### src/rtl/dram_port_arbiter_pkg.sv
// Shared types and constants for the two-port DRAM arbiter.
package dram_port_arbiter_pkg;

  // Arbiter FSM states.
  typedef enum logic [1:0] {
    StIdle  = 2'd0,
    StIssue = 2'd1,
    StWait  = 2'd2,
    StDone  = 2'd3
  } arb_state_e;

  // Default WAIT budget before a transaction is forced to complete.
  localparam int unsigned DRAM_ARB_TIMEOUT_DEFAULT = 1023;

  // Read data handed back when the DRAM never acknowledges.
  localparam logic [31:0] DRAM_ARB_TIMEOUT_DATA = 32'hDEAD_BEEF;

  // The port that is not `port` in a two-way arbiter.
  function automatic logic other_port(input logic port);
    return ~port;
  endfunction

endpackage

### src/rtl/dram_port_arbiter_rr_picker.sv
// Two-way round-robin select: combinational pick plus a registered priority pointer.
module dram_port_arbiter_rr_picker
  import dram_port_arbiter_pkg::*;
(
  input  logic       clk,
  input  logic       reset,
  input  logic       sync_reset,
  input  logic [1:0] req,
  input  logic       advance,
  input  logic       served,
  output logic       pick,
  output logic       pick_valid
);

  logic pointer_q;
  logic pointer_d;

  // Pointer port wins a tie; a lone requester wins regardless of the pointer.
  always_comb begin
    pick_valid = |req;
    if (req[pointer_q]) begin
      pick = pointer_q;
    end else begin
      pick = other_port(pointer_q);
    end
    pointer_d = advance ? other_port(served) : pointer_q;
  end

  // Priority pointer register, cleared to port 0 by either reset.
  always_ff @(posedge clk or posedge reset) begin
    if (reset) begin
      pointer_q <= 1'b0;
    end else if (sync_reset) begin
      pointer_q <= 1'b0;
    end else begin
      pointer_q <= pointer_d;
    end
  end

endmodule

### src/rtl/dram_port_arbiter.sv
// Shares one external DRAM port between the MCU memory controller (port 0) and a
// DMA/debug bulk-load master (port 1). One transaction in flight, round-robin grant,
// ack timeout with a sticky error flag.
module dram_port_arbiter
  import dram_port_arbiter_pkg::*;
#(
  parameter int unsigned          ADDR_BITS      = 24,
  parameter int unsigned          DATA_BITS      = 32,
  parameter int unsigned          TIMEOUT_CYCLES = DRAM_ARB_TIMEOUT_DEFAULT,
  parameter logic [DATA_BITS-1:0] TIMEOUT_DATA   = DATA_BITS'(DRAM_ARB_TIMEOUT_DATA)
) (
  input  logic                   clk,
  input  logic                   reset,
  input  logic                   sync_reset,

  input  logic                   req0_read_en,
  input  logic                   req0_write_en,
  input  logic [ADDR_BITS-1:0]   req0_addr,
  input  logic [DATA_BITS/8-1:0] req0_byte_enable,
  input  logic [DATA_BITS-1:0]   req0_write_data,
  output logic                   req0_ack,
  output logic [DATA_BITS-1:0]   req0_read_data,

  input  logic                   req1_read_en,
  input  logic                   req1_write_en,
  input  logic [ADDR_BITS-1:0]   req1_addr,
  input  logic [DATA_BITS/8-1:0] req1_byte_enable,
  input  logic [DATA_BITS-1:0]   req1_write_data,
  output logic                   req1_ack,
  output logic [DATA_BITS-1:0]   req1_read_data,

  output logic                   dram_mem_read_en,
  output logic                   dram_mem_write_en,
  output logic [ADDR_BITS-1:0]   dram_mem_addr,
  output logic [DATA_BITS/8-1:0] dram_mem_byte_enable,
  output logic [DATA_BITS-1:0]   dram_mem_write_data,
  input  logic                   dram_ack,
  input  logic [DATA_BITS-1:0]   dram_mem_read_data,

  output logic                   grant,
  output logic                   busy,
  output logic                   timeout_err
);

  localparam int unsigned BE_BITS  = DATA_BITS / 8;
  localparam int unsigned CNT_BITS = $clog2(TIMEOUT_CYCLES + 1);
  localparam logic [CNT_BITS-1:0] CNT_LIMIT = CNT_BITS'(TIMEOUT_CYCLES);

  arb_state_e           state_q, state_d;
  logic                 owner_q, owner_d;
  logic                 write_q, write_d;
  logic [ADDR_BITS-1:0] addr_q, addr_d;
  logic [BE_BITS-1:0]   be_q, be_d;
  logic [DATA_BITS-1:0] wdata_q, wdata_d;
  logic [DATA_BITS-1:0] rdata_q, rdata_d;
  logic                 rd_stb_q, rd_stb_d;
  logic                 wr_stb_q, wr_stb_d;
  logic [CNT_BITS-1:0]  cnt_q, cnt_d;
  logic                 terr_q, terr_d;

  logic [1:0] req;
  logic       pick;
  logic       pick_valid;
  logic       advance;
  logic       sel_write;

  assign req[0]    = req0_read_en | req0_write_en;
  assign req[1]    = req1_read_en | req1_write_en;
  // Write wins when a requester raises both enables.
  assign sel_write = pick ? req1_write_en : req0_write_en;

  dram_port_arbiter_rr_picker u_picker (
    .clk        (clk),
    .reset      (reset),
    .sync_reset (sync_reset),
    .req        (req),
    .advance    (advance),
    .served     (owner_q),
    .pick       (pick),
    .pick_valid (pick_valid)
  );

  // Next-state logic: grant, issue, wait for ack or timeout, then report completion.
  always_comb begin
    state_d  = state_q;
    owner_d  = owner_q;
    write_d  = write_q;
    addr_d   = addr_q;
    be_d     = be_q;
    wdata_d  = wdata_q;
    rdata_d  = rdata_q;
    cnt_d    = cnt_q;
    terr_d   = terr_q;
    rd_stb_d = 1'b0;
    wr_stb_d = 1'b0;
    advance  = 1'b0;

    unique case (state_q)
      StIdle: begin
        if (pick_valid) begin
          owner_d  = pick;
          write_d  = sel_write;
          addr_d   = pick ? req1_addr : req0_addr;
          be_d     = pick ? req1_byte_enable : req0_byte_enable;
          wdata_d  = pick ? req1_write_data : req0_write_data;
          rd_stb_d = ~sel_write;
          wr_stb_d = sel_write;
          rdata_d  = '0;
          cnt_d    = '0;
          state_d  = StIssue;
        end
      end
      StIssue: begin
        // A DRAM that answers in the strobe cycle is taken at once.
        if (dram_ack) begin
          rdata_d = write_q ? '0 : dram_mem_read_data;
          state_d = StDone;
        end else begin
          state_d = StWait;
        end
      end
      StWait: begin
        if (dram_ack) begin
          rdata_d = write_q ? '0 : dram_mem_read_data;
          state_d = StDone;
        end else if (cnt_q == CNT_LIMIT) begin
          terr_d  = 1'b1;
          rdata_d = write_q ? '0 : TIMEOUT_DATA;
          state_d = StDone;
        end else begin
          cnt_d = cnt_q + 1'b1;
        end
      end
      StDone: begin
        advance = 1'b1;
        state_d = StIdle;
      end
      default: state_d = StIdle;
    endcase
  end

  // State and datapath registers; either reset aborts any transaction in flight.
  always_ff @(posedge clk or posedge reset) begin
    if (reset) begin
      state_q  <= StIdle;
      owner_q  <= 1'b0;
      write_q  <= 1'b0;
      addr_q   <= '0;
      be_q     <= '0;
      wdata_q  <= '0;
      rdata_q  <= '0;
      rd_stb_q <= 1'b0;
      wr_stb_q <= 1'b0;
      cnt_q    <= '0;
      terr_q   <= 1'b0;
    end else if (sync_reset) begin
      state_q  <= StIdle;
      owner_q  <= 1'b0;
      write_q  <= 1'b0;
      addr_q   <= '0;
      be_q     <= '0;
      wdata_q  <= '0;
      rdata_q  <= '0;
      rd_stb_q <= 1'b0;
      wr_stb_q <= 1'b0;
      cnt_q    <= '0;
      terr_q   <= 1'b0;
    end else begin
      state_q  <= state_d;
      owner_q  <= owner_d;
      write_q  <= write_d;
      addr_q   <= addr_d;
      be_q     <= be_d;
      wdata_q  <= wdata_d;
      rdata_q  <= rdata_d;
      rd_stb_q <= rd_stb_d;
      wr_stb_q <= wr_stb_d;
      cnt_q    <= cnt_d;
      terr_q   <= terr_d;
    end
  end

  assign req0_ack       = (state_q == StDone) && !owner_q;
  assign req1_ack       = (state_q == StDone) && owner_q;
  assign req0_read_data = req0_ack ? rdata_q : '0;
  assign req1_read_data = req1_ack ? rdata_q : '0;

  assign dram_mem_read_en     = rd_stb_q;
  assign dram_mem_write_en    = wr_stb_q;
  assign dram_mem_addr        = addr_q;
  assign dram_mem_byte_enable = be_q;
  assign dram_mem_write_data  = wdata_q;

  assign grant       = owner_q;
  assign busy        = (state_q != StIdle);
  assign timeout_err = terr_q;

endmodule

### config.mk
export PLATFORM = ihp-sg13g2
export DESIGN_NAME = dram_port_arbiter
export DESIGN_NICKNAME = d
export VERILOG_FILES = /design/src/rtl/dram_port_arbiter_pkg.sv /design/src/rtl/dram_port_arbiter_rr_picker.sv /design/src/rtl/dram_port_arbiter.sv
export SDC_FILE = /design/constraint.sdc
export NUM_CORES = 1
export LEC_CHECK = 0
export ABC_AREA = 1
export BUFFER_PORTS_ARGS = -buffer_cell sg13g2_buf_2
export CAP_MARGIN = 10
export CORE_MARGIN = 24
export CORE_UTILIZATION = 49
export CTS_CLUSTER_SIZE = 5
export DETAILED_ROUTE_END_ITERATION = 6
export PLACE_DENSITY = 0.79
export SYNTH_ARGS = -nofsm -noshare
export SYNTH_HDL_FRONTEND = slang
export SYNTH_SLANG_ARGS = --single-unit
### constraint.sdc
create_clock -name clk -period 2.9 [get_ports clk]
set_input_delay 0.435 -clock clk [delete_from_list [all_inputs] [get_ports clk]]
set_output_delay 0.435 -clock clk [all_outputs]
set_load 0.005 [all_outputs]
Word level (Yosys, flattened, before mapping)
Cells that the tools add are included.
W data, S select, Z words.
Storage, ports and cells
  register bits: 110
  latch bits: 0
  memory bits (writable): 0
  bits in read-only memories: 0
  input port bits: 160
  logic and storage cells: 103
  memories: 0
Cells by class
  $add $sub $neg: 1
  multipliers: 0
  div/mod/pow operators: 0
  magnitude comparators: 1
  eq/ne operators: 10
  shift operators: 0
  mux-type cells: 56
  bitwise operators: 5
  reduce and logical (&&, ||, !) cells: 18
Operators by type and width (number)
  $mux W32: 13
  $mux W24: 4
  $pmux W32 S3: 1
  $mux W10: 4
  $mux W1: 24
  $pmux W10 S2: 1
  $mux W4: 4
  $ne A3 B3 Y1 const B: 4
  $reduce_bool A2 Y1: 6
  $add A10 B1 Y10 const B: 1
  $eq A10 B10 Y1 const B: 1
  $mux W2: 4
  $pmux W2 S4: 1
  $reduce_and A4 Y1: 2
  $eq A2 B2 Y1 const B: 2
  $ne A4 B4 Y1 const B: 1
  $reduce_and A2 Y1: 2
  $reduce_bool A4 Y1: 1
  $not A1 Y1: 3
  $reduce_and A3 Y1: 1
  $reduce_bool A3 Y1: 1
  $eq A2 B1 Y1 const B: 1
  $logic_and A1 B1 Y1: 2
  $logic_not A2 Y1: 1
  other kinds (5): 6

Depth between registers and ports, before layout
Gate-level depths: netlist of run 1.
  word-level depth: 9
  depth in mapped cells: 12
  gate-level depth less buffers: 10

Hierarchy
From an unflattened synthesis of run 1, not the netlist that was laid out.
Second synthesis, totals
  cell total of the unflattened synthesis: 835
  area total of the unflattened synthesis: 11336.4 µm²
By module, submodules not included
  dram_port_arbiter: instances 1, cells an instance 825, area each 11213.0 µm², seq. area each 5339.8 µm²
  dram_port_arbiter_rr_picker: instances 1, cells an instance 10, area each 123.4 µm², seq. area each 49.0 µm²

Least setup slack after synthesis of run 1
No wires, ideal clock.
  kind: input to register
  start: input sync_reset
  end: register rdata_q[14]
  setup time: 120 ps
  data arrival time: 1418 ps
  required time: 2780 ps
  setup slack: 1362 ps
  stages: 10
  path buffers: 2
  cells stage by stage: buf_1 nor2_1 nand2_2 inv_1 nand2_1 a21o_1 buf_1 nor2b_1 nand4_1 nand2_1
On the way
  longest elaborated chain between the ends: 2
Ends and longest elaborated chain
  start, declared: RTL line dram_port_arbiter.sv:14  | input logic sync_reset,
  $ne A4 B4 Y1 (no source line) (tied with other cells)
  $reduce_and A4 Y1 (no source line)
  end signal, assigned: RTL line dram_port_arbiter.sv:175  | rdata_q <= rdata_d;
  end, declared: RTL line dram_port_arbiter.sv:55  | logic [DATA_BITS-1:0] rdata_q, rdata_d;
Parallel ways exist; a longest one is shown, timed or not.
A chain may end at the register's enable or synchronous reset.

Worst setup path after layout of run 1
  start: register cnt_q[0]
  end: register rdata_q[12]
On the way
  longest elaborated chain between the ends: 3
Ends and longest elaborated chain
  start, declared: RTL line dram_port_arbiter.sv:58  | logic [CNT_BITS-1:0] cnt_q, cnt_d;
  start signal, assigned: RTL line dram_port_arbiter.sv:178  | cnt_q <= cnt_d;
  $eq A10 B10 Y1: RTL line dram_port_arbiter.sv:126  | end else if (cnt_q == CNT_LIMIT) begin
  $ne A4 B4 Y1 (no source line)
  $reduce_and A4 Y1 (no source line)
No other way between the ends.

==> reports/metrics.yaml, run 1 <==
place:
  pre_cts_slack_ns: 0.950
  dp_hpwl_um: 25300
  port_buffers: 290
  gp_congestion: 0.636
  place_area_mm2: 0.0134
timing:
  setup_viol: 0
  tns_ns: 0
  rsz0062_at_grt: "false"
  final_max_slew_viol_count: 0
  worst_clock_skew_ns: 0.00798
  period_share_pct: 67.5
  hold_viol: 0
  max_slew.worst_pin.slew_ns: 0.476
  max_freq_mhz: 511
  relSlewSlack_pct: 81.0
  fin_ws_ns: 0.943
  drv_fanout: 1
  post-route-min-period_ns: 1.96
  fin_hold_ws_ns: 0.284
setup_path:
  crit_required_ns: 3.07
  arrival_ns: 2.13
  worstPathMaxFanout: 8
  critPathKind: "reg2reg"
  critPathCaptureType: "flip-flop"
  worst_setup_path_start_kind: "flip-flop"
global_route:
  grt_overflow: 0
  grtUsageTotal_pct: 10.2
  grt_max_degree: 17
  antenna_found_initial: 0
  grt_pass1_wl_um: 44300
  grt_pass1_vias: 6293
clock_network:
  htree_num_levels: 4
  cts_buffer_depth: 2
  clk_transition_reported_paths_ns: 0.03
  holdBufCountCts: 0
  clock_latency_ns: 0.29
  cts_tree: "done"
  cts_sinks: 110
  cts_buffers: 17
  cts_repair_resize_count: 0
  cts-root-buf: "buf_8"
  postCtsSetupRepairBufs: 0
synth:
  yosys_register_bits: 110
  synthCells: 761
  avgSynthCellArea_um2: 13.9
  synthDistinctLibCells: 24
  synthFlopType: "dfrbpq_1"
  syn_area_mm2: 0.0106
  synth-seq-area-share_pct: 50.8
  syn_nets: 921
  ys.warnings.count: 1
cells_and_area:
  stdcell_area_mm2: 0.0142
  fillerInstances: 1109
  final_cell_mix: "buf_2 (290), nand2_1 (151), nor2_1 (142)"
  drive_gt1_share_pct: 28.3
  final_common_cell: "buf_2"
  diodes: 0
  fin_nets: 1267
  syn_to_final_growth_pct: 33.7
die:
  fp.coreArea_mm2: 0.0211
  rows: 38
  die_w_um: 195
  pin_count: 291
  well_tap_count: 0
  initial_utilization_pct: 50.3
  fp.dieArea_mm2: 0.0381
  dieHeight_um: 195
detailed_routing:
  post_drt_wl_per_cell_um: 26.9
  num_vias: 6053
  drt-pass1-iter-count: 4
  first_iter_violations: 299
  postRouteAntennaNets: 0
  drt-metal2-wl_um: 14300
  route.metal3.wl_um: 15000
  drc: 0
  routed_via_density: 5.47
  wirelength_um: 29800
  dr_wl_metal4_um: 534
min_path:
  hp-class: "reg2reg"
power_and_ir_drop:
  p_leak_nw: 514
  ir_drop_mv: 4.65
  total_power_mw: 4.02
  cellPowerDensity_mw_per_mm2: 283
outcome:
  violations: "fanout limit"
  status: "finished, violations left"
job:
  cap_violations: 0
==> final timing paths <==
check / startpoint / depth (start not counted) / slack [ns] / endpoint
max: cnt_q[0]$_DFFE_PP0P_ / 11 / 0.94 / rdata_q[12]$_DFFE_PP0P_
min: rdata_q[24]$_DFFE_PP0P_ / 2 / 0.28 / rdata_q[24]$_DFFE_PP0P_
max reg2reg: cnt_q[0]$_DFFE_PP0P_ / 11 / 0.94 / rdata_q[12]$_DFFE_PP0P_
min reg2reg: rdata_q[24]$_DFFE_PP0P_ / 2 / 0.28 / rdata_q[24]$_DFFE_PP0P_
max in group asynchronous: reset / 5 / 1.69 / dram_mem_write_data[14]$_DFFE_PP0P_
min in group asynchronous: reset / 2 / 0.46 / write_q$_DFFE_PP0P_
==> stage by stage <==
| step | std cells | utilization, % |
|---|---|---|
| after floorplan | 761 | - |
| after global placement | 1088 | 63.7 |
| after detailed placement | 1088 | 63.7 |
| after CTS | 1107 | 67.3 |
| after global routing | 1107 | 67.3 |
| final | 1107 | 67.3 |
==> flip-flops by register name, indices dropped and copies added (netlist names) <==
register and cells:
cnt_q 10, dram_mem_addr 24, dram_mem_byte_enable 4, dram_mem_read_en 1
dram_mem_write_data 32, dram_mem_write_en 1, grant 1, rdata_q 32
state_q 2, timeout_err 1, u_picker.pointer_q 1, write_q 1
==> area by class of cell <==
type	instances	area [um^2]	share of cell area [%]
repair buffers	380	3280	23.1
flip-flops and latches	110	5390	38.0
clock buffers	17	749	5.28
inverters	71	386	2.72
clock inverters	2	10.9	0.0767
multi-input cells	527	4370	30.8
==> layer usage <==
metal / global-route usage (%) / part of all wire, % / vias to the layer above
Metal1: - / - / 3235
Metal2: 22.8 / 48 / 2717
Metal3: 18.3 / 50 / 97
Metal4: 0.0689 / 1.8 / 4
Metal5: 0 / 0.067 / -
==> critical path: stages (launching register included) <==
cell and delay (ns):
dfrbpq_1 0.22, nand2_2 0.09, nor3_2 0.13, nand3_1 0.20
nor3_2 0.14, nand3_1 0.16, nand3_1 0.17, buf_1 0.18
buf_1 0.18, buf_1 0.19, nand4_1 0.11, nand2_1 0.06
==> cells by family (layout without fill, tap and decap cells) <==
| family | Yosys count | in the layout | synth area share [%] |
|---|---|---|---|
| and+or+nand+nor | 358 | 358 | 26.5 |
| buffers and inverters | 124 | 470 | 8.04 |
| xor gates and xnor gates | 3 | 3 | 0.410 |
| DFF | 110 | 110 | 50.8 |
| AOI/OAI and AO/OA | 166 | 166 | 14.3 |
==> report_power, final <==
group          internal [mW]  switching [mW]
Combinational          0.201           0.277
Clock                  0.827           0.421
Sequential              2.24          0.0523
Total                   3.27           0.750
==> cells in the mapped netlist (3+ instances only) <==
| master | number | area, um^2 |
|---|---|---|
| a21oi_1 | 28 | 254 |
| buf_1 | 43 | 312 |
| buf_2 | 5 | 45.4 |
| buf_8 | 4 | 94.3 |
| dfrbpq_1 | 110 | 5390 |
| inv_1 | 71 | 386 |
| nand2_1 | 151 | 1100 |
| nand2_2 | 3 | 32.7 |
| nand2b_1 | 4 | 36.3 |
| nand3_1 | 8 | 72.6 |
| nand4_1 | 32 | 348 |
| nor2_1 | 142 | 1030 |
| nor2b_1 | 9 | 81.6 |
| nor3_2 | 3 | 49.0 |
| o21ai_1 | 134 | 1220 |
(Power assumes the default switching activity.)
==> inputs of run 2 (changes only) <==
--- a/config.mk
+++ b/config.mk
@@ -5,7 +5,7 @@
 export SDC_FILE = /design/constraint.sdc
 export NUM_CORES = 1
 export LEC_CHECK = 0
-export ABC_AREA = 1
+export ABC_AREA = 0
 export BUFFER_PORTS_ARGS = -buffer_cell sg13g2_buf_2
 export CAP_MARGIN = 10
 export CORE_MARGIN = 24
==> constraint.sdc (replaced) <==
create_clock -name clk -period 1.9 [get_ports clk]
set_input_delay 0.285 -clock clk [delete_from_list [all_inputs] [get_ports clk]]
set_output_delay 0.285 -clock clk [all_outputs]
set_load 0.005 [all_outputs]
==> reports/metrics.yaml, run 2 <==
power_and_ir_drop:
  ir_drop_mv: 8.45  # +82%
  total_power_mw: 6.45  # +60%
  p_leak_nw: 548  # +6.6%
  cellPowerDensity_mw_per_mm2: 461  # +63%
synth:
  synthFlopType: "dfrbpq_1"
  synth_top_area_share_pct: 51.0  # +0.19 points
  yosys.area.top_type: "dfrbpq_1"
  synthTopCellsByCount: "dfrbpq_1 (110), inv_1 (98), mux2_1 (76)"
  synthCells: 606  # -20%
  synthTopCellsByArea: "dfrbpq_1 (51%), mux2_1 (13%), a22oi_1 (6.4%), inv_1 (5.0%), and2_1 (4.3%)"
  syn_area_mm2: 0.0106  # -0.36%
  yosys_register_bits: 110  # unchanged
  synth-seq-area-share_pct: 51.0  # +0.19 points
  ys.warnings.count: 1  # unchanged
  syn_nets: 766  # -17%
  synthDistinctLibCells: 32  # +33%
  avgSynthCellArea_um2: 17.4  # +25%
  synth.most_common_cell: "dfrbpq_1"
setup_path:
  crit_required_ns: 2.07  # -1.00 ns
  rr_worst_depth: 6  # -5
  worstPathMaxFanout: 8  # unchanged
  ff2ff_setup_slack_ns: 0.24  # -0.71 ns
  critPathCaptureType: "flip-flop"
  worst_setup_path_start_kind: "flip-flop"
  critPathKind: "reg2reg"
  arrival_ns: 1.84  # -0.29 ns
timing:
  tns_ns: 0  # unchanged
  worst_clock_skew_ns: 0.00322  # -0.00476 ns
  fin_ws_ns: 0.236  # -0.707 ns
  setup_viol: 0  # unchanged
  rsz0062_at_grt: "false"
  max_freq_mhz: 601  # +18%
  period_share_pct: 87.6  # +20 points
  post-route-min-period_ns: 1.66  # -0.293 ns
  final_max_slew_viol_count: 0  # unchanged
  hold_viol: 0  # unchanged
  relSlewSlack_pct: 84.2  # +3.2 points
  drv_fanout: 1  # unchanged
  max_slew.worst_pin.slew_ns: 0.397  # -0.0791 ns
global_route:
  grtUsageTotal_pct: 9.44  # -0.75 points
  antenna_found_initial: 0  # unchanged
  grt_max_degree: 17  # unchanged
  grt_overflow: 0  # unchanged
  grt_pass1_vias: 5592  # -11%
  grt_pass1_wl_um: 40500  # -8.7%
cells_and_area:
  drive_gt1_share_pct: 34.1  # +5.9 points
  final-seq-area_mm2: 0.00539  # unchanged
  final_cell_mix: "buf_2 (300), dfrbpq_1 (110), inv_1 (99)"
  diodes: 0  # unchanged
  multiInputGateArea_mm2: 0.00400  # -8.4%
  final_common_cell: "buf_2"
  syn_to_final_growth_pct: 32.4
  fillerInstances: 1023  # -7.8%
  fin_nets: 1112  # -12%
clock_network:
  cts_buffers: 17  # unchanged
  htree_num_levels: 4  # unchanged
  holdBufCountCts: 0  # unchanged
  cts_sinks: 110  # unchanged
  cts-root-buf: "buf_8"
  clock_latency_ns: 0.29  # about the same
  cts_repair_resize_count: 0  # unchanged
  clk_transition_reported_paths_ns: 0.03  # about the same
  cts_buffer_depth: 2  # unchanged
  cts_tree: "done"
  postCtsSetupRepairBufs: 0  # unchanged
die:
  fp.dieArea_mm2: 0.0380  # -0.27%
  initial_utilization_pct: 50.1  # -0.18 points
  die_w_um: 195  # -0.14%
  dieHeight_um: 195  # -0.14%
  well_tap_count: 0  # unchanged
  pin_count: 291  # unchanged
  fp.coreArea_mm2: 0.0211  # unchanged
  rows: 38  # unchanged
place:
  pre_cts_slack_ns: 0.166  # -0.784 ns
  dp_hpwl_um: 23600  # -6.7%
  port_buffers: 290  # unchanged
  gp_congestion: 0.648  # +1.9%
detailed_routing:
  wirelength_um: 27800  # -6.6%
  post_drt_wl_per_cell_um: 29.2  # +8.6%
  num_vias: 5269  # -13%
  routed_via_density: 5.53  # +1.2%
  drc: 0  # unchanged
  postRouteAntennaNets: 0  # unchanged
  first_iter_violations: 285  # -4.7%
  drt-pass1-iter-count: 4  # unchanged
min_path:
  hp-class: "in2reg"
  hold-path-cell-count: 3  # +1
job:
  cap_violations: 0  # unchanged
outcome:
  violations: "fanout limit"
  status: "finished, violations left"
run 2: cell count changes after synthesis, moves of 5 or more:
cell,previous run,this run
or2_1,0,12
o21ai_1,134,31
buf_1,43,26
nor3_1,2,21
buf_4,1,9
nand3_1,8,14
nor2b_1,9,4
nand2_1,151,9
a22oi_1,2,62
mux2_1,0,76
nand4_1,32,1
nor2_1,142,18
and2_1,1,50
inv_1,71,98
run 2: power breakdown:
part	internal (mW)	total, mW	switching (mW)
Clock	1.26	1.89	0.628
Combinational	0.478	0.947	0.469
Sequential	3.50	3.61	0.106
run 2: area by class of cell:
cell class	instances	area share [%]
clock buffers	17	5.35
clock inverters	2	0.0778
inverters	98	3.82
multi-input cells	349	28.6
flip-flops and latches	110	38.5
repair buffers	376	23.7
run 2: final timing paths:
path,endpoint,startpoint
worst max-delay path,rdata_q[23]$_DFFE_PP0P_,cnt_q[0]$_DFFE_PP0P_
worst min-delay path,rdata_q[22]$_DFFE_PP0P_,dram_mem_read_data[22]
worst max register to register,rdata_q[23]$_DFFE_PP0P_,cnt_q[0]$_DFFE_PP0P_
worst min register to register,cnt_q[9]$_DFFE_PP0P_,cnt_q[9]$_DFFE_PP0P_
max in group asynchronous,dram_mem_addr[6]$_DFFE_PP0P_,reset
min in group asynchronous,dram_mem_write_data[6]$_DFFE_PP0P_,reset
run 2: metal layers:
metal | GRT usage (%) | up-vias | wire length (um)
Metal3 | 16.9 | 79 | 13900
Metal1 | - | 2803 | -
Metal5 | 0 | - | 5
Metal2 | 21.3 | 2385 | 13500
Metal4 | 0 | 2 | 351
run 2: cell families (layout without fill, tap and decap cells):
group / after synthesis / after routing / share of synthesized area (%)
flops: 110 / 110 / 51.0
simple gates: 146 / 146 / 12.6
buf+inv: 147 / 493 / 11.2
mux: 76 / 76 / 13.0
compound gates: 125 / 125 / 12.0
xor+xnor: 2 / 2 / 0.275
run 2: critical path, stage by stage, from the launching register on:
cell and delay, ns:
dfrbpq_1 0.25, and4_1 0.27, nand3_1 0.12, a22oi_1 0.34, buf_8 0.17, buf_1 0.20
mux2_1 0.21
run 2: stage by stage:
step	instances	cell area [um^2]	utilization, %	hold WS (ns)
after floorplan	606	10600	-	0.264
after global placement	930	13200	62.7	0.275
after detailed placement	933	13200	62.8	0.282
after CTS	952	14000	66.4	0.137
after global routing	952	14000	66.4	0.140
final	952	14000	66.4	0.156
